This design was run with a modified .lib file in place of the original IHP SG13G2 PDK's. Gate delays, capacitances and power were changed (see the excerpt below), so these are not the results of the original IHP SG13G2. The PDK's .lef, .gds and wire RC files are unchanged.

==> src/rtl/prf_free_list.sv <==
// rtl/prf_free_list.sv - circular free list of physical register ids between retire and rename
module prf_free_list #(
  parameter int NUM_PRF  = 64,
  parameter int NUM_GPR  = 32,
  parameter int FL_DEPTH = NUM_PRF - NUM_GPR,
  localparam int PW      = $clog2(NUM_PRF),
  localparam int AW      = $clog2(FL_DEPTH),
  localparam int CW      = AW + 1
) (
  input  logic          clk,
  input  logic          reset,
  input  logic          alloc_ra0,
  output logic          alloc_ready_ra0,
  output logic [PW-1:0] alloc_prf_id_ra0,
  input  logic          reclaim_prf_rb1,
  input  logic [PW-1:0] reclaim_prf_id_rb1,
  input  logic          nuke_valid_rb1,
  output logic [CW-1:0] free_count
);

  // The wrap bit in each pointer only works if the index wraps exactly at FL_DEPTH.
  generate
    if (FL_DEPTH < 2 || (FL_DEPTH & (FL_DEPTH - 1)) != 0) begin : g_bad_depth
      $error("prf_free_list: FL_DEPTH must be a power of two >= 2");
    end
  endgenerate

  logic [PW-1:0] mem [FL_DEPTH];

  // Pointers are {wrap, idx}; [commit_head, spec_head) holds in-flight allocations,
  // [spec_head, tail) holds ids rename may still hand out.
  logic [CW-1:0] spec_head, commit_head, tail;
  logic [CW-1:0] spec_head_nxt, commit_head_nxt, tail_nxt;
  logic          do_alloc;

  assign alloc_ready_ra0  = (spec_head != tail);
  assign alloc_prf_id_ra0 = mem[spec_head[AW-1:0]];
  assign free_count       = tail - spec_head;

  // Next pointers: a nuke rewinds to the committed point (including a same-cycle retire)
  // and swallows any allocation attempted in that cycle.
  always_comb begin
    do_alloc        = alloc_ra0 & alloc_ready_ra0 & ~nuke_valid_rb1;
    commit_head_nxt = commit_head + CW'(reclaim_prf_rb1);
    tail_nxt        = tail + CW'(reclaim_prf_rb1);
    spec_head_nxt   = spec_head + CW'(do_alloc);
    if (nuke_valid_rb1) begin
      spec_head_nxt = commit_head_nxt;
    end
  end

  // Pointer registers; reset leaves the list full of the non-architectural ids.
  always_ff @(posedge clk or negedge reset) begin
    if (!reset) begin
      spec_head   <= '0;
      commit_head <= '0;
      tail        <= CW'(FL_DEPTH);
    end else begin
      spec_head   <= spec_head_nxt;
      commit_head <= commit_head_nxt;
      tail        <= tail_nxt;
    end
  end

  // Storage: a retiring uop's old pdst lands at tail, overwriting the slot of its own allocation.
  always_ff @(posedge clk or negedge reset) begin
    if (!reset) begin
      for (int i = 0; i < FL_DEPTH; i++) begin
        mem[i] <= PW'(NUM_GPR + i);
      end
    end else if (reclaim_prf_rb1) begin
      mem[tail[AW-1:0]] <= reclaim_prf_id_rb1;
    end
  end

`ifndef SYNTHESIS
  // Protocol and pointer-ordering checks. tail - commit_head is held at FL_DEPTH by
  // construction, so a retire with nothing in flight (spec_head == commit_head) is the overflow case.
  always @(posedge clk) begin
    if (reset) begin
      assert (!(alloc_ra0 && !alloc_ready_ra0))
        else $error("prf_free_list: alloc_ra0 while list empty");
      assert (!reclaim_prf_rb1 || ({1'b0, reclaim_prf_id_rb1} < (PW+1)'(NUM_PRF)))
        else $error("prf_free_list: reclaimed id out of range");
      assert ((spec_head - commit_head) <= (tail - commit_head))
        else $error("prf_free_list: pointer order broken");
      assert ((tail - commit_head) <= CW'(FL_DEPTH))
        else $error("prf_free_list: tail ahead of commit_head by more than FL_DEPTH");
      assert (!reclaim_prf_rb1 || (spec_head != commit_head))
        else $error("prf_free_list: reclaim overflow");
    end
  end

`ifdef PRF_FL_UINFO
  logic [CW-1:0] free_count_nxt;
  assign free_count_nxt = tail_nxt - spec_head_nxt;

  // Trace of list activity for debug runs.
  always @(posedge clk) begin
    if (reset) begin
      if (do_alloc)
        $info("UINFO alloc id=%0d free_count=%0d", alloc_prf_id_ra0, free_count_nxt);
      if (reclaim_prf_rb1)
        $info("UINFO reclaim id=%0d free_count=%0d", reclaim_prf_id_rb1, free_count_nxt);
      if (nuke_valid_rb1)
        $info("UINFO nuke id=%0d free_count=%0d", mem[spec_head_nxt[AW-1:0]], free_count_nxt);
    end
  end
`endif
`endif

endmodule

==> config.mk <==
export PLATFORM = ihp-sg13g2
export DESIGN_NAME = prf_free_list
export DESIGN_NICKNAME = d
export VERILOG_FILES = /design/src/rtl/prf_free_list.sv
export SDC_FILE = /design/constraint.sdc
export NUM_CORES = 1
export LEC_CHECK = 0
export BUFFER_PORTS_ARGS = -buffer_cell sg13g2_buf_2
export CAP_MARGIN = 5
export CORE_MARGIN = 22
export CORE_UTILIZATION = 55
export CTS_CLUSTER_SIZE = 7
export DETAILED_ROUTE_END_ITERATION = 12
export GPL_ROUTABILITY_DRIVEN = 0
export LIB_FILES = /design/modified/sg13g2_stdcell_typ_1p20V_25C.lib
export MAX_ROUTING_LAYER = Metal4
export PLACE_DENSITY = 0.77
export SETUP_SLACK_MARGIN = 0.2
export SYNTH_ARGS = -nofsm -noshare
export SYNTH_HDL_FRONTEND = slang
export SYNTH_SLANG_ARGS = --single-unit
==> constraint.sdc <==
create_clock -name clk -period 0.8 [get_ports clk]
set_input_delay 0.16 -clock clk [delete_from_list [all_inputs] [get_ports clk]]
set_output_delay 0.16 -clock clk [all_outputs]
set_load 0.005 [all_outputs]
==> ihp-sg13g2_excerpts/config.mk <==
# Some lines of ihp-sg13g2/config.mk
# A value set with ?= is a default, which the design's own settings replace.
export DONT_USE_CELLS += \
sg13g2_lgcp_1 \
sg13g2_sighold \
sg13g2_slgcp_1 \
sg13g2_dfrbp_2
export CORE_MARGIN ?= 17.5
export PLACE_DENSITY ?= 0.65
export MIN_ROUTING_LAYER    ?= Metal2
export MAX_ROUTING_LAYER    ?= Metal5
==> ihp-sg13g2_excerpts/tech.lef <==
# Some lines of ihp-sg13g2/lef/sg13g2_tech.lef
LAYER Metal1
  TYPE ROUTING ;
  DIRECTION HORIZONTAL ;
  PITCH 0.42 ;
  WIDTH 0.16 ;
END Metal1
LAYER Metal2
  TYPE ROUTING ;
  DIRECTION VERTICAL ;
  PITCH 0.48 ;
  WIDTH 0.20 ;
END Metal2
LAYER Metal3
  TYPE ROUTING ;
  DIRECTION HORIZONTAL ;
  PITCH 0.42 ;
  WIDTH 0.20 ;
END Metal3
LAYER Metal4
  TYPE ROUTING ;
  DIRECTION VERTICAL ;
  PITCH 0.48 ;
  WIDTH 0.20 ;
END Metal4
LAYER Metal5
  TYPE ROUTING ;
  DIRECTION HORIZONTAL ;
  PITCH 0.42 ;
  WIDTH 0.20 ;
END Metal5
# Some lines of ihp-sg13g2/lef/sg13g2_stdcell.lef
SITE CoreSite
  CLASS CORE ;
  SIZE 0.48 BY 3.78 ;
END CoreSite
==> ihp-sg13g2_excerpts/setRC.tcl <==
# Some lines of ihp-sg13g2/setRC.tcl
# kohm/um and pF/um, for estimates until the routed wires are extracted.
set_layer_rc -layer Metal2 -resistance 2.53519E-03 -capacitance 1.69121E-04
set_layer_rc -layer Metal3 -resistance 1.54329E-03 -capacitance 1.82832E-04
set_layer_rc -layer Metal4 -resistance 6.31424E-04 -capacitance 1.66454E-04
set_layer_rc -layer Metal5 -resistance 6.84051E-04 -capacitance 8.57431E-05
set_wire_rc -signal -resistance 2.07259E-03 -capacitance 1.73072E-04
set_wire_rc -clock -resistance 2.48603E-03 -capacitance 1.44812E-04
==> ihp-sg13g2_excerpts/modified/cells.lib <==
/* Modified .lib (not the original IHP SG13G2 values) */
/* Excerpt of the modified library that the flow read. Cells: for some kinds of gate, the type with
   the most instances after synthesis of the first run. It also covers part of the worst setup path
   after layout of the first run. Some of that path's arcs have their delay table, with only the
   index points near the path's slews and loads. The other tables are samples, cut to their first
   index points. Everything else is left out. */
/* /design/modified/sg13g2_stdcell_typ_1p20V_25C.lib (modified) */
library (sg13g2_stdcell_typ_1p20V_25C) {
  delay_model : table_lookup;
  capacitive_load_unit (1,pf);
  leakage_power_unit : "1pW";
  time_unit : "1ns";
  voltage_unit : "1V";
  nom_voltage : 1.2;
  power_lut_template (POWER_7x7ds1) {
    variable_1 : input_transition_time;
    variable_2 : total_output_net_capacitance;
  }
  lu_table_template (TIMING_DELAY_7x7ds1) {
    variable_1 : input_net_transition;
    variable_2 : total_output_net_capacitance;
  }
  power_lut_template (passive_POWER_7x1ds1) {
    variable_1 : input_transition_time;
  }
  cell (sg13g2_a21oi_1) {
    area : 9.072;
    cell_leakage_power : 88.1473;
    pin (Y) {
      direction : "output";
      function : "!((A1*A2)+B1)";
      timing () {
        related_pin : "A1";
        timing_sense : negative_unate;
        timing_type : combinational;
        cell_rise (TIMING_DELAY_7x7ds1) {
          index_1 ("0.0186, 0.0966, 0.174");
          index_2 ("0.001, 0.0234");
          values ( \
            "0.0403428, 0.153685", \
            "0.0624771, 0.181599", \
            "0.0745935, 0.205069" \
          );
        }
      }
    }
    pin (A1) {
      direction : "input";
      capacitance : 0.00382768;
    }
    pin (A2) {
      direction : "input";
      capacitance : 0.00387285;
    }
    pin (B1) {
      direction : "input";
      capacitance : 0.00365543;
    }
  }
  cell (sg13g2_and2_1) {
    area : 9.072;
    cell_leakage_power : 85.3182;
    pin (X) {
      direction : "output";
      function : "(A*B)";
      timing () {
        related_pin : "A";
        timing_sense : positive_unate;
        timing_type : combinational;
        cell_rise (TIMING_DELAY_7x7ds1) {
          index_1 ("0.0186, 0.0966, 0.174");
          index_2 ("0.001, 0.0234, 0.039");
          values ( \
            "0.0583418, 0.118872, 0.157331", \
            "0.0866687, 0.148056, 0.186447", \
            "0.105258, 0.167372, 0.205962" \
          );
        }
      }
    }
    pin (A) {
      direction : "input";
      capacitance : 0.00305107;
    }
    pin (B) {
      direction : "input";
      capacitance : 0.00304334;
    }
  }
  cell (sg13g2_buf_1) {
    area : 7.2576;
    cell_leakage_power : 136.793;
    pin (X) {
      direction : "output";
      function : "A";
    }
    pin (A) {
      direction : "input";
      capacitance : 0.00298767;
    }
  }
  cell (sg13g2_buf_2) {
    area : 9.072;
    pin (X) {
      direction : "output";
      function : "A";
      timing () {
        related_pin : "A";
        timing_sense : positive_unate;
        timing_type : combinational;
        cell_fall (TIMING_DELAY_7x7ds1) {
          index_1 ("0.0186, 0.0966, 0.174");
          index_2 ("0.001, 0.0468");
          values ( \
            "0.0451753, 0.0907003", \
            "0.0720232, 0.11851", \
            "0.0896747, 0.137571" \
          );
        }
      }
    }
    pin (A) {
      direction : "input";
      capacitance : 0.00345742;
    }
  }
  cell (sg13g2_buf_8) {
    area : 23.5872;
    pin (X) {
      direction : "output";
      function : "A";
      timing () {
        related_pin : "A";
        timing_sense : positive_unate;
        timing_type : combinational;
        cell_rise (TIMING_DELAY_7x7ds1) {
          index_1 ("0.0966, 0.174");
          index_2 ("0.001, 0.1872");
          values ( \
            "0.0693221, 0.124094", \
            "0.0875242, 0.143749" \
          );
        }
      }
    }
    pin (A) {
      direction : "input";
      capacitance : 0.0113068;
    }
  }
  cell (sg13g2_dfrbpq_1) {
    area : 48.9888;
    cell_leakage_power : 490.095;
    pin (Q) {
      direction : "output";
      function : "IQ";
    }
    pin (CLK) {
      direction : "input";
      capacitance : 0.0026035;
      internal_power () {
        rise_power (passive_POWER_7x1ds1) {
          index_1 ("0.0186, 0.0966");
          values ( \
            "0.0100526, 0.00970106" \
          );
        }
      }
    }
    pin (D) {
      direction : "input";
      capacitance : 0.00133444;
    }
    pin (RESET_B) {
      direction : "input";
      capacitance : 0.00478146;
    }
    ff (IQ,IQN) {
      clear : "RESET_B'";
      clocked_on : "CLK";
      next_state : "D";
    }
  }
  cell (sg13g2_dfrbpq_2) {
    area : 50.8032;
    pin (Q) {
      direction : "output";
      function : "IQ";
      timing () {
        related_pin : "CLK";
        timing_sense : non_unate;
        timing_type : rising_edge;
        cell_rise (TIMING_DELAY_7x7ds1) {
          index_1 ("0.0186, 0.0966");
          index_2 ("0.078, 0.1296, 0.216");
          values ( \
            "0.14423, 0.18075, 0.241806", \
            "0.163359, 0.199927, 0.260982" \
          );
        }
      }
    }
    pin (CLK) {
      direction : "input";
      capacitance : 0.00261232;
    }
    pin (D) {
      direction : "input";
      capacitance : 0.00133788;
    }
    pin (RESET_B) {
      direction : "input";
      capacitance : 0.00482288;
    }
    ff (IQ,IQN) {
      clear : "RESET_B'";
      clocked_on : "CLK";
      next_state : "D";
    }
  }
  cell (sg13g2_inv_1) {
    area : 5.4432;
    cell_leakage_power : 72.4537;
    pin (Y) {
      direction : "output";
      function : "!(A)";
      timing () {
        related_pin : "A";
        timing_sense : negative_unate;
        timing_type : combinational;
        cell_rise (TIMING_DELAY_7x7ds1) {
          index_1 ("0.0186, 0.0966");
          index_2 ("0.001, 0.0234, 0.039");
          values ( \
            "0.0100767, 0.0415995, 0.0627871", \
            "0.0195184, 0.0624157, 0.0844476" \
          );
        }
      }
    }
    pin (A) {
      direction : "input";
      capacitance : 0.00295347;
    }
  }
  cell (sg13g2_mux2_1) {
    area : 18.144;
    pin (X) {
      direction : "output";
      function : "(!S*A0)+(S*A1)";
      timing () {
        related_pin : "A1";
        timing_sense : positive_unate;
        timing_type : combinational;
        cell_fall (TIMING_DELAY_7x7ds1) {
          index_1 ("0.0186, 0.0966, 0.174");
          index_2 ("0.001, 0.0234");
          values ( \
            "0.0611059, 0.108214", \
            "0.0810653, 0.128795", \
            "0.0962004, 0.145269" \
          );
        }
      }
    }
    pin (A0) {
      direction : "input";
      capacitance : 0.0035591;
    }
    pin (A1) {
      direction : "input";
      capacitance : 0.0036923;
    }
    pin (S) {
      direction : "input";
      capacitance : 0.0064644;
    }
  }
  cell (sg13g2_mux4_1) {
    area : 38.1024;
    cell_leakage_power : 604.468;
    pin (X) {
      direction : "output";
      function : "(A0*(!S0*!S1))+(A1*(S0*!S1))+(A2*(!S0*S1))+(A3*(S0*S1))";
      timing () {
        related_pin : "A0";
        timing_sense : positive_unate;
        timing_type : combinational;
        cell_fall (TIMING_DELAY_7x7ds1) {
          index_1 ("0.0186, 0.0966, 0.174");
          index_2 ("0.001, 0.0234");
          values ( \
            "0.100867, 0.150693", \
            "0.120959, 0.171028", \
            "0.136617, 0.187057" \
          );
        }
      }
      internal_power () {
        related_pin : "S1";
        rise_power (POWER_7x7ds1) {
          index_1 ("0.0186, 0.0966");
          index_2 ("0.001, 0.0234");
          values ( \
            "0.00743647, 0.00773567", \
            "0.00772987, 0.00809227" \
          );
        }
      }
    }
    pin (A0) {
      direction : "input";
      capacitance : 0.00356147;
    }
    pin (A1) {
      direction : "input";
      capacitance : 0.00353247;
    }
    pin (A2) {
      direction : "input";
      capacitance : 0.00355974;
    }
    pin (A3) {
      direction : "input";
      capacitance : 0.0036388;
    }
    pin (S0) {
      direction : "input";
      capacitance : 0.0105584;
    }
    pin (S1) {
      direction : "input";
      capacitance : 0.0064231;
    }
  }
  cell (sg13g2_nand2_1) {
    area : 7.2576;
    cell_leakage_power : 61.7467;
    pin (Y) {
      direction : "output";
      function : "!(A*B)";
      timing () {
        related_pin : "A";
        timing_sense : negative_unate;
        timing_type : combinational;
        cell_rise (TIMING_DELAY_7x7ds1) {
          index_1 ("0.0186, 0.0966");
          index_2 ("0.001, 0.0234");
          values ( \
            "0.0156754, 0.0599336", \
            "0.0301569, 0.089364" \
          );
        }
      }
    }
    pin (A) {
      direction : "input";
      capacitance : 0.00259734;
    }
    pin (B) {
      direction : "input";
      capacitance : 0.00268031;
    }
  }
  cell (sg13g2_nor2b_1) {
    area : 9.072;
    cell_leakage_power : 131.561;
    pin (Y) {
      direction : "output";
      function : "!(A+!B_N)";
      timing () {
        related_pin : "A";
        timing_sense : negative_unate;
        timing_type : combinational;
        cell_rise (TIMING_DELAY_7x7ds1) {
          index_1 ("0.0186, 0.0966, 0.174");
          index_2 ("0.001, 0.0234, 0.039");
          values ( \
            "0.0303769, 0.144556, 0.2221", \
            "0.0500985, 0.17489, 0.252533", \
            "0.06073, 0.20365, 0.282518" \
          );
        }
      }
    }
    pin (A) {
      direction : "input";
      capacitance : 0.00380052;
    }
    pin (B_N) {
      direction : "input";
      capacitance : 0.00294571;
    }
  }
  cell (sg13g2_o21ai_1) {
    area : 9.072;
    cell_leakage_power : 108.91;
    pin (Y) {
      direction : "output";
      function : "!((A1+A2)*B1)";
      timing () {
        related_pin : "A1";
        timing_sense : negative_unate;
        timing_type : combinational;
        cell_rise (TIMING_DELAY_7x7ds1) {
          index_1 ("0.0186, 0.0966");
          index_2 ("0.001, 0.0234");
          values ( \
            "0.0360944, 0.120759", \
            "0.0514881, 0.138257" \
          );
        }
      }
      internal_power () {
        related_pin : "B1";
        rise_power (POWER_7x7ds1) {
          index_1 ("0.0186, 0.0966");
          index_2 ("0.001, 0.0234, 0.039");
          values ( \
            "0.00167436, 0.0021821, 0.00217457", \
            "0.00152273, 0.00194875, 0.00198728" \
          );
        }
      }
    }
    pin (A1) {
      direction : "input";
      capacitance : 0.0030344;
    }
    pin (A2) {
      direction : "input";
      capacitance : 0.00300654;
    }
    pin (B1) {
      direction : "input";
      capacitance : 0.00288867;
    }
  }
  cell (sg13g2_or2_1) {
    area : 9.072;
    cell_leakage_power : 88.4691;
    pin (X) {
      direction : "output";
      function : "(A+B)";
      timing () {
        related_pin : "A";
        timing_sense : positive_unate;
        timing_type : combinational;
        cell_rise (TIMING_DELAY_7x7ds1) {
          index_1 ("0.0186, 0.0966, 0.174");
          index_2 ("0.001, 0.0234");
          values ( \
            "0.0315654, 0.068511", \
            "0.052377, 0.0896157", \
            "0.0657983, 0.103524" \
          );
        }
      }
    }
    pin (A) {
      direction : "input";
      capacitance : 0.00224656;
    }
    pin (B) {
      direction : "input";
      capacitance : 0.00209038;
    }
  }
  cell (sg13g2_xnor2_1) {
    area : 14.5152;
    cell_leakage_power : 116.86;
    pin (Y) {
      direction : "output";
      function : "!(A^B)";
      timing () {
        related_pin : "A";
        timing_sense : non_unate;
        timing_type : combinational;
        cell_rise (TIMING_DELAY_7x7ds1) {
          index_1 ("0.0186, 0.0966");
          index_2 ("0.001, 0.0234, 0.039");
          values ( \
            "0.0266541, 0.0913434, 0.13541", \
            "0.0401495, 0.107106, 0.151351" \
          );
        }
      }
    }
    pin (A) {
      direction : "input";
      capacitance : 0.00702724;
    }
    pin (B) {
      direction : "input";
      capacitance : 0.00636039;
    }
  }
}
Results with the modified .lib:
# [The excerpt's cells in the synthesized netlist of the first run]
[synth_cells_by_type] cell_type="dfrbpq_1" n=210 area_um2=10287.6
[synth_cells_by_type] cell_type="nand2_1" n=183 area_um2=1328.1
[synth_cells_by_type] cell_type="o21ai_1" n=162 area_um2=1469.7
[synth_cells_by_type] cell_type="mux4_1" n=54 area_um2=2057.5
[synth_cells_by_type] cell_type="mux2_1" n=40 area_um2=725.8
[synth_cells_by_type] cell_type="buf_1" n=39 area_um2=283.0
[synth_cells_by_type] cell_type="buf_2" n=27 area_um2=244.9
[synth_cells_by_type] cell_type="inv_1" n=27 area_um2=147.0
[synth_cells_by_type] cell_type="a21oi_1" n=22 area_um2=199.6
[synth_cells_by_type] cell_type="xnor2_1" n=16 area_um2=232.2
[synth_cells_by_type] cell_type="nor2b_1" n=16 area_um2=145.2
[synth_cells_by_type] cell_type="buf_8" n=8 area_um2=188.7
[synth_cells_by_type] cell_type="and2_1" n=5 area_um2=45.4
[synth_cells_by_type] cell_type="or2_1" n=4 area_um2=36.3
[synth_cells_by_type] cell_type="other types (15)" n=83 area_um2=950.7
[synth_cells_by_type] cell_type="total" n=896 area_um2=18341.8

# [Worst setup path after layout of the first run, arc by arc]
# Extracted parasitics: loads include the wires, and delays are computed at the effective capacitance, not at the whole load.
[layout_path_start] path_kind="flip-flop to output port" launch_clk_at_ns=0.2241
[layout_arcs] cell_type="dfrbpq_2" pins="CLK -> Q" edges="rise -> rise" input_wire_delay_ns=0.0000 input_slew_ns=0.0175 fanout=8 load_cap_pF=0.1114 arc_delay_ns=0.1650
[layout_arcs] cell_type="buf_8" pins="A -> X" edges="rise -> rise" input_wire_delay_ns=0.0052 input_slew_ns=0.1181 fanout=8 load_cap_pF=0.0922 arc_delay_ns=0.1002
[layout_arcs] cell_type="buf_16" pins="A -> X" edges="rise -> rise" input_wire_delay_ns=0.0016 input_slew_ns=0.0447 fanout=5 load_cap_pF=0.0517 arc_delay_ns=0.0581
[layout_arcs] cell_type="mux4_1" pins="S0 -> X" edges="rise -> fall" input_wire_delay_ns=0.0007 input_slew_ns=0.0202 fanout=1 load_cap_pF=0.0057 arc_delay_ns=0.1338
[layout_arcs] cell_type="mux2_1" pins="A1 -> X" edges="fall -> fall" input_wire_delay_ns=0.0001 input_slew_ns=0.0285 fanout=1 load_cap_pF=0.0103 arc_delay_ns=0.0831
[layout_arcs] cell_type="mux4_1" pins="A0 -> X" edges="fall -> fall" input_wire_delay_ns=0.0002 input_slew_ns=0.0344 fanout=1 load_cap_pF=0.0132 arc_delay_ns=0.1320
[layout_arcs] cell_type="buf_2" pins="A -> X" edges="fall -> fall" input_wire_delay_ns=0.0003 input_slew_ns=0.0443 fanout=1 load_cap_pF=0.0074 arc_delay_ns=0.0604
[layout_capture] t_arrival_ns=0.9647 required_ns=0.6400 path_slack_ns=-0.3247

Results with the modified .lib:
==> results of run 1 <==
[critical path, stage by stage, from the launching register on]
cell	delay, ns
dfrbpq_2	0.16
buf_8	0.10
buf_16	0.06
mux4_1	0.13
mux2_1	0.08
mux4_1	0.13
buf_2	0.06
[kinds of logic (layout without fill, tap and decap cells)]
group / count (synthesis) / in the layout
and+or+nand+nor: 262 / 262
DFF: 210 / 210
AOI/OAI and AO/OA: 186 / 186
buffers and inverters: 116 / 318
muxes: 94 / 94
xor gates and xnor gates: 28 / 28
[power by group through the flow]
stage	combinational [mW]	clock (mW)	sequential [mW]
2_1_floorplan	10.7	0	20.0
4_1_cts	14.1	9.88	20.9
3_5_place_dp	13.4	0	20.9
5_1_grt	16.4	10.3	21.4
3_3_place_gp	13.1	0	20.8
6_report	15.3	9.89	21.0
[cell usage in the layout (no fill, tap or decap), drive strengths merged]
cell and count:
nand2b 8, o21ai 162, buf 288, nor2b 21
nand3 10, mux2 40, nor2 19, inv 30
dfrbpq 210, xnor2 16, nand4 5, and3 3
mux4 54, nor3 1, a21oi 24, and2 7
nand2 184, or2 4, xor2 12
[layer usage]
metal,vias up,track usage,routed length (microns)
Metal5,-,-,0
Metal4,0,0,1500
Metal3,220,0.144,15900
Metal2,3605,0.232,19500
Metal1,3700,-,-
[metrics by stage]
step                      hold WS (ns)  area [sq um]  std cells
after floorplan                  0.132         19100        896
after global placement           0.138         20100       1025
after detailed placement         0.140         20100       1025
after CTS                       0.0274         22200       1082
after global routing            0.0258         22900       1098
final                           0.0450         22900       1098
[cell type report]
| class | instances | area (sq um) |
|---|---|---|
| Timing Repair Buffer | 247 | 3200 |
| Clock buffer | 41 | 1660 |
| Clock inverter | 3 | 16.3 |
| Inverter | 27 | 147 |
| Multi-Input combinational cell | 570 | 7540 |
| Sequential cell | 210 | 10300 |
| Fill cell | 1303 | 10200 |
[path summary, 6_finish.rpt]
kind                                       end  depth (start not counted)  slack (ns)            from
max in group asynchronous              mem[24]                          3        0.37           reset
min                               spec_head[4]                          2        0.05  nuke_valid_rb1
min reg2reg                            tail[5]                          1        0.14         tail[5]
max reg2reg                       spec_head[5]                         11       -0.08    spec_head[2]
max                        alloc_prf_id_ra0[4]                          6       -0.32    spec_head[2]
min in group asynchronous             mem[172]                          2        0.15           reset
[repair_timing]
item / CTS / global route
pin swaps: 18 / 42
gates resized for setup: 62 / 105
hold endpoints to repair: 0 / 0
setup endpoints to repair: 207 / 213
setup buffers: 13 / 16
[sequential cells by signal, indices dropped and copies added, names as in the netlist]
name / count
mem: 192
commit_head: 6
tail: 6
spec_head: 6
==> reports/results.tsv, run 1 <==
stage	metric	value	unit
pwr	Leakage	801	nW
final_layout	area delta synth->final	24.7	%
timing	pins over their fanout limit	0	
pwr	clock share of power	0.214	
cts	number of H-tree levels	3	
pwr	Sw Share	0.269	
synthesis	number of warnings issued by yosys	1	
cts	maximum clock insertion buffer count	3	
global_routing	first-pass GRT wire length	54.4	mm
synthesis	simple-gate area share of the yosys netlist	0.114	
pwr	Cell Int Power	33.8	mW
timing	minimum clock period	1.12	ns
timing	Clock Skew	0.00425	ns
global_routing	largest net degree at the start of global routing	9	
placed_design	Place WS	-0.121	ns
synthesis	Mapped Cells	896	
die	row cnt	48	
die	Top Ports	24	
run_status	outcome	finished with violations	
cts	cts hold-fix bufs	0	
detailed_routing	DR WL/cell	33.6	microns
setup_path	CP Capture Type	output port	
pwr	Power, Total	46.3	mW
flow_run	Max Cap Viol	0	
final_layout	Total Nets Final	1106	
final_layout	ratio of cells with drive above 1 in the final layout	0.335	
cts	CTS tree	done	
cts	Reg clk slew, reported paths	0.02	ns
detailed_routing	Residual DRC	0	
detailed_routing	detailed-route via count	7525	
detailed_routing	Final ANT Viol Nets	0	
setup_path	crit-path max FO	8	
placed_design	IO Port Bufs	23	
die	DIE WIDTH	227	microns
final_layout	Core Util, Final	0.691	
die	Initial Utilization	0.554	
cts	Clk Latency, worst-skew pair	0.22	ns
timing	max_slew headroom	0.918	
setup_path	crit path kind	reg2out	
detailed_routing	final wirelength	36.9	mm
synthesis	Main synth FF type	dfrbpq_1	
detailed_routing	iteration-0 DRC count of the detailed router	418	
synthesis	Netlist cell types	29	
timing	unrepaired setup endpoints after global routing	yes	
final_layout	n_diodes	0	
run_status	failing checks	setup timing	
timing	setup slack after layout	-0.325	ns
timing	setup TNS	-3.42	ns
timing	Max Slew Vio Count	0	
timing	Final setup viols	19	
synthesis	mux cell area share after synthesis	0.152	
cts	clock tree sinks	210	
timing	FMAX	0.889	GHz
synthesis	Mapped Nets	907	
global_routing	initial antenna violation count	0	
synthesis	post-synthesis compound-gate area fraction	0.0926	
synthesis	post-synth top area share	0.561	
setup_path	Worst Path Arrival	0.96	ns
synthesis	largest family of logic cells by synthesized area	multiplexers	
cts	Root Buffer	buf_8	
die	Die ar.	0.0514	sq mm
timing	worst slew pin tran	0.206	ns
synthesis	Syn Std Cell Area	0.0183	sq mm
global_routing	number of global-route vias before repair	7650	
hold_path	Worst Hold Class	in2reg	
placed_design	DP HPWL	25.5	mm
pwr	Gate power share	0.332	
die	Core Area	0.0331	sq mm
pwr	power share of the sequential group	0.455	
pwr	pwr/cell area	2020	mW/mm^2
synthesis	#FFs+latches synth	210	
timing	final hold vios	0	
die	Vert. Die Dim	227	microns
global_routing	Tot GR Track Use	0.127	
synthesis	area leader, netlist	dfrbpq_1	
detailed_routing	drt pass-1 iters	5	
synthesis	sequential cell area fraction in the yosys report	0.561	
synthesis	count leader, synth	dfrbpq_1	
cts	number of buffers created by CTS	39	
synthesis	dominant cells by area after synthesis	dfrbpq_1 (56%), mux4_1 (11%), o21ai_1 (8.0%)	
setup_path	worst path required time	0.64	ns
synthesis	xor-xnor portion of the synthesized cell area	0.0222	
synthesis	Synth top cells by count	dfrbpq_1 (210), nand2_1 (183), o21ai_1 (162)	
global_routing	GRT overflow	0	
pwr	Worst IR Drop VDD	0.0259	V
timing	period utilization	1.41	
synthesis	Avg Cell Area, Syn	20.5	sq um
detailed_routing	Vias/cell	6.85	
die	n_taps	0	
pwr	switching pwr	12.4	mW
setup_path	Setup crit start kind	flip-flop	
Note: power is estimated with default switching activity, not from simulation.
==> inputs of run 2 (changes only) <==
CORE_UTILIZATION = 62   (was 55)
PLACE_DENSITY = 0.82   (was 0.77)
clock period = 1.4 ns   (was 0.8 ns; I/O delays follow)
Results with the modified .lib:
==> run 2 against run 1 <==
  * The run now ends clean
  * Register-to-register slack better by 0.43 ns
  * Clock-buffer cell count unchanged
  * Critical path depth rose by 1
  * Global-route usage grew 0.44 points
  * Sequential power fell by 43%
  * Combinational power shrank 49%
  * Sequential share of layout area increased by 4.2 points
  * First-iteration DRC count grew 6.7%
==> reports/results.tsv, run 2 (synthesis results as in run 1) <==
stage	metric	value	unit
detailed_routing	Metal4 wire len	1.49	mm
flow_run	Max Cap Viol	0	
global_routing	GRT overflow	0	
cts	Clk Latency, worst-skew pair	0.22	ns
timing	pins over their fanout limit	0	
hold_path	Worst Hold Class	reg2reg	
setup_path	Setup crit start kind	flip-flop	
timing	setup slack after layout	0.146	ns
die	Vert. Die Dim	216	microns
global_routing	initial antenna violation count	0	
die	Die ar.	0.0467	sq mm
pwr	pwr/cell area	1210	mW/mm^2
timing	Final setup viols	0	
timing	final hold vios	0	
final_layout	area delta synth->final	14.0	%
detailed_routing	final wirelength	35.1	mm
timing	FMAX	0.798	GHz
timing	Max Slew Vio Count	0	
die	Initial Utilization	0.627	
timing	setup TNS	0	ns
global_routing	number of global-route vias before repair	7341	
setup_path	crit path kind	reg2out	
final_layout	commonest non-fill, non-tap cell in the layout	dfrbpq_1	
timing	period utilization	0.896	
timing	unrepaired setup endpoints after global routing	yes	
placed_design	Place WS	0.188	ns
placed_design	DP HPWL	24.8	mm
die	row cnt	45	
timing	Clock Skew	0.00650	ns
detailed_routing	DR WL Metal3	15.4	mm
pwr	Worst IR Drop VDD	0.0123	V
final_layout	final instance area	0.0209	sq mm
global_routing	first-pass GRT wire length	52.1	mm
final_layout	ratio of cells with drive above 1 in the final layout	0.128	
detailed_routing	detailed-route via count	7361	
timing	minimum clock period	1.25	ns
cts	number of H-tree levels	3	
cts	Root Buffer	buf_8	
final_layout	largest register by flop count	mem	
die	Top Ports	24	
placed_design	DP Area	0.0187	sq mm
timing	max_slew headroom	0.878	
die	n_taps	0	
cts	number of buffers created by CTS	39	
final_layout	Total Nets Final	1027	
detailed_routing	DR WL/cell	34.5	microns
setup_path	Worst Path Arrival	0.97	ns
die	DIE WIDTH	216	microns
final_layout	n_diodes	0	
detailed_routing	Residual DRC	0	
detailed_routing	Final ANT Viol Nets	0	
final_layout	Fill cells	1097	
final_layout	most frequent cells in the layout	dfrbpq_1 (208), nand2_1 (183), o21ai_1 (162), buf_1 (110), mux4_1 (54)	
detailed_routing	drt pass-1 iters	5	
setup_path	CP Capture Type	output port	
die	Core Area	0.0292	sq mm
detailed_routing	Vias/cell	7.25	
global_routing	largest net degree at the start of global routing	9	
cts	maximum clock insertion buffer count	3	
setup_path	worst path required time	1.12	ns
timing	worst slew pin tran	0.306	ns
detailed_routing	iteration-0 DRC count of the detailed router	446	
pwr	Leakage	657	nW
final_layout	max reg flops	192	
cts	Reg clk slew, reported paths	0.02	ns
run_status	outcome	finished clean	
placed_design	IO Port Bufs	23	
cts	CTS tree	done	
setup_path	crit-path max FO	8	
global_routing	Tot GR Track Use	0.131	
cts	clock tree sinks	210	
detailed_routing	WL Metal2	18.2	mm
## run 2: routing by layer
layer | vias to the layer above | part of all wire | GRT usage
Metal5 | - | 0 | -
Metal4 | 0 | 0.043 | 0.00169
Metal3 | 218 | 0.44 | 0.150
Metal2 | 3610 | 0.52 | 0.236
Metal1 | 3533 | - | -
## run 2: stage by stage
step / std cells / utilization / hold slack [ns] / power (mW)
after floorplan: 896 / - / 0.132 / 16.7
after global placement: 955 / 0.639 / 0.138 / 18.5
after detailed placement: 955 / 0.639 / 0.140 / 18.7
after CTS: 1008 / 0.705 / 0.143 / 24.7
after global routing: 1016 / 0.716 / 0.146 / 26.2
final: 1016 / 0.716 / 0.143 / 25.3
## run 2: final timing paths
path                       slack [ns]             endpoint          from  cells after the start
max in group asynchronous        0.71             mem[164]         reset                      4
hold reg to reg                  0.14              mem[56]       mem[56]                      2
setup reg to reg                 0.35               mem[3]       tail[1]                      7
hold / removal                   0.14              mem[56]       mem[56]                      2
min in group asynchronous        0.35              mem[32]         reset                      2
setup / recovery                 0.15  alloc_prf_id_ra0[0]  spec_head[2]                      7
## run 2: critical path, cell delays in order (launching register included)
cell and delay (ns):
dfrbpq_2 0.13, buf_16 0.08, buf_4 0.10, nor2b_2 0.04, a21oi_1 0.10, mux4_1 0.14
mux4_1 0.11, buf_2 0.05
## run 2: timing repair
action                                  CTS  global route
pin swaps                                 2             4
hold buffers                              0             0
cloned                                    0             0
endpoints found under the setup margin    8            11
hold endpoints to repair                  0             0
setup buffers                            12             8
resized for setup                        28            25
## run 2: power by group
group | switching [mW] | internal (mW) | total, mW
combinational | 3.51 | 4.32 | 7.83
sequential | 1.20 | 10.7 | 11.9
clock | 1.98 | 3.60 | 5.59
## run 2: layout make-up
class | instances | area [sq um] | share of cell area
sequential | 210 | 10300 | 0.492
timing repair buffer | 168 | 1800 | 0.0861
multi-input combinational | 570 | 7010 | 0.335
clock buffer | 41 | 1660 | 0.0795
inverter | 27 | 149 | 0.00711
==> inputs of run 3 (changes only) <==
CORE_UTILIZATION = 65   (was 62)
PLACE_DENSITY = 0.85   (was 0.82)
Results with the modified .lib:
==> run 3 against run 2 <==
  * Sequential power about the same
  * Wire length is 5.5% higher
  * Critical path type unchanged
  * Register-to-register slack improved by 0.02 ns
  * Largest power group unchanged
  * Final area shrank 0.24%
  * Non-clock buffer count decreased by 2
  * Largest cell class unchanged
  * Sequential share of layout area increased by 0.13 points
  * Critical path depth fell by 1
==> reports/results.tsv, run 3 (synthesis results as in run 1) <==
stage	metric	value	unit
run_status	outcome	finished clean	
final_layout	area delta synth->final	13.8	%
cts	cts hold-fix bufs	0	
setup_path	CP Capture Type	output port	
die	Initial Utilization	0.658	
cts	Root Buffer	buf_8	
global_routing	GRT overflow	0	
global_routing	largest net degree at the start of global routing	9	
timing	period utilization	0.896	
global_routing	number of global-route vias before repair	7444	
placed_design	IO Port Bufs	23	
die	Die ar.	0.0449	sq mm
detailed_routing	DR WL/cell	36.5	microns
cts	Clk Latency, worst-skew pair	0.22	ns
final_layout	Total Nets Final	1025	
timing	setup TNS	0	ns
pwr	Gate power share	0.311	
die	Top Ports	24	
placed_design	DP HPWL	24.3	mm
final_layout	commonest non-fill, non-tap cell in the layout	dfrbpq_1	
timing	Clock Skew	0.00918	ns
pwr	power share of the sequential group	0.467	
timing	Final setup viols	0	
timing	setup slack after layout	0.146	ns
setup_path	Worst Path Arrival	0.97	ns
detailed_routing	Residual DRC	0	
pwr	Leakage	589	nW
placed_design	Inst Count DP	951	
final_layout	ratio of cells with drive above 1 in the final layout	0.123	
timing	minimum clock period	1.25	ns
final_layout	Fill cells	983	
timing	final hold vios	0	
global_routing	initial antenna violation count	0	
setup_path	worst path required time	1.12	ns
final_layout	most frequent cells in the layout	dfrbpq_1 (207), nand2_1 (182), o21ai_1 (162), buf_1 (111), mux4_1 (54)	
hold_path	Worst Hold Class	reg2reg	
placed_design	Place WS	0.233	ns
cts	CTS tree	done	
final_layout	fin cells	1014	
flow_run	Max Cap Viol	0	
die	Core Area	0.0279	sq mm
detailed_routing	drt pass-1 iters	4	
setup_path	crit-path max FO	6	
global_routing	first-pass GRT wire length	54.8	mm
detailed_routing	final wirelength	37.0	mm
cts	Reg clk slew, reported paths	0.02	ns
cts	number of buffers created by CTS	39	
pwr	pwr/cell area	1210	mW/mm^2
die	Vert. Die Dim	212	microns
pwr	Power, Total	25.4	mW
timing	Final Hold Slack	0.143	ns
die	DIE WIDTH	212	microns
setup_path	crit path kind	reg2out	
detailed_routing	detailed-route via count	7556	
timing	worst slew pin tran	0.279	ns
final_layout	max reg flops	192	
pwr	Worst IR Drop VDD	0.0284	V
timing	unrepaired setup endpoints after global routing	yes	
timing	Max Slew Vio Count	0	
cts	clock tree sinks	210	
pwr	Sw Share	0.270	
pwr	Cell Int Power	18.5	mW
pwr	clock share of power	0.221	
timing	FMAX	0.797	GHz
die	row cnt	44	
timing	max_slew headroom	0.889	
global_routing	Tot GR Track Use	0.146	
pwr	switching pwr	6.84	mW
die	n_taps	0	
final_layout	n_diodes	0	
setup_path	Setup crit start kind	flip-flop	
detailed_routing	iteration-0 DRC count of the detailed router	538	
final_layout	largest register by flop count	mem	
cts	number of H-tree levels	3	
timing	pins over their fanout limit	0	
detailed_routing	Final ANT Viol Nets	0	
detailed_routing	Vias/cell	7.45	
cts	maximum clock insertion buffer count	3	
==> run 3: cell count changes in the layout (fill, tap and decap cells not counted), sizes merged <==
| cell | change |
|---|---|
| buf | -2 |
==> run 3: repair_timing <==
action,4_1_cts,5_1_grt
pin swaps,1,4
setup buffers,14,8
endpoints found under the setup margin,9,9
resized for setup,42,11
==> run 3: path summary, 6_finish.rpt <==
check,end,slack (ns),from,cells after the start
worst min-delay path,mem[132],0.14,mem[132],2
worst min register to register,mem[132],0.14,mem[132],2
min in group asynchronous,mem[7],0.23,reset,1
worst max-delay path,alloc_prf_id_ra0[5],0.15,spec_head[2],6
worst max register to register,mem[3],0.37,tail[1],7
max in group asynchronous,mem[14],0.73,reset,4
==> run 3: metal layers <==
metal,part of all wire,track usage,routed length (microns)
Metal5,0,-,0
Metal4,0.071,0.0101,2630
Metal3,0.43,0.159,15900
Metal2,0.50,0.267,18600
==> run 3: metrics by stage <==
stage          cell area (sq um)  utilization
2_1_floorplan              18300            -
3_3_place_gp               18600        0.666
3_5_place_dp               18600        0.666
4_1_cts                    20700        0.743
5_1_grt                    20900        0.749
6_report                   20900        0.749
==> run 3: cell type report <==
| type | instances | area [sq um] | area share |
|---|---|---|---|
| Multi-Input combinational cell | 570 | 7000 | 0.336 |
| Sequential cell | 210 | 10300 | 0.493 |
| Timing Repair Buffer | 166 | 1760 | 0.0843 |
| Inverter | 27 | 147 | 0.00704 |
| Clock buffer | 41 | 1660 | 0.0797 |
==> run 3: critical path, stage by stage, from the launching register on <==
cell      delay [ns]
dfrbpq_2        0.15
buf_8           0.09
buf_4           0.09
mux4_1          0.15
mux4_1          0.14
a21oi_2         0.07
buf_2           0.07
==> run 3: power by group through the flow <==
stage          Sequential, mW  Combinational, mW  Clock (mW)
2_1_floorplan            11.3               5.38           0
3_3_place_gp             11.7               6.58           0
3_5_place_dp             11.8               6.77           0
4_1_cts                  11.8               7.44        5.57
5_1_grt                  12.0               8.36        5.82
6_report                 11.8               7.89        5.61
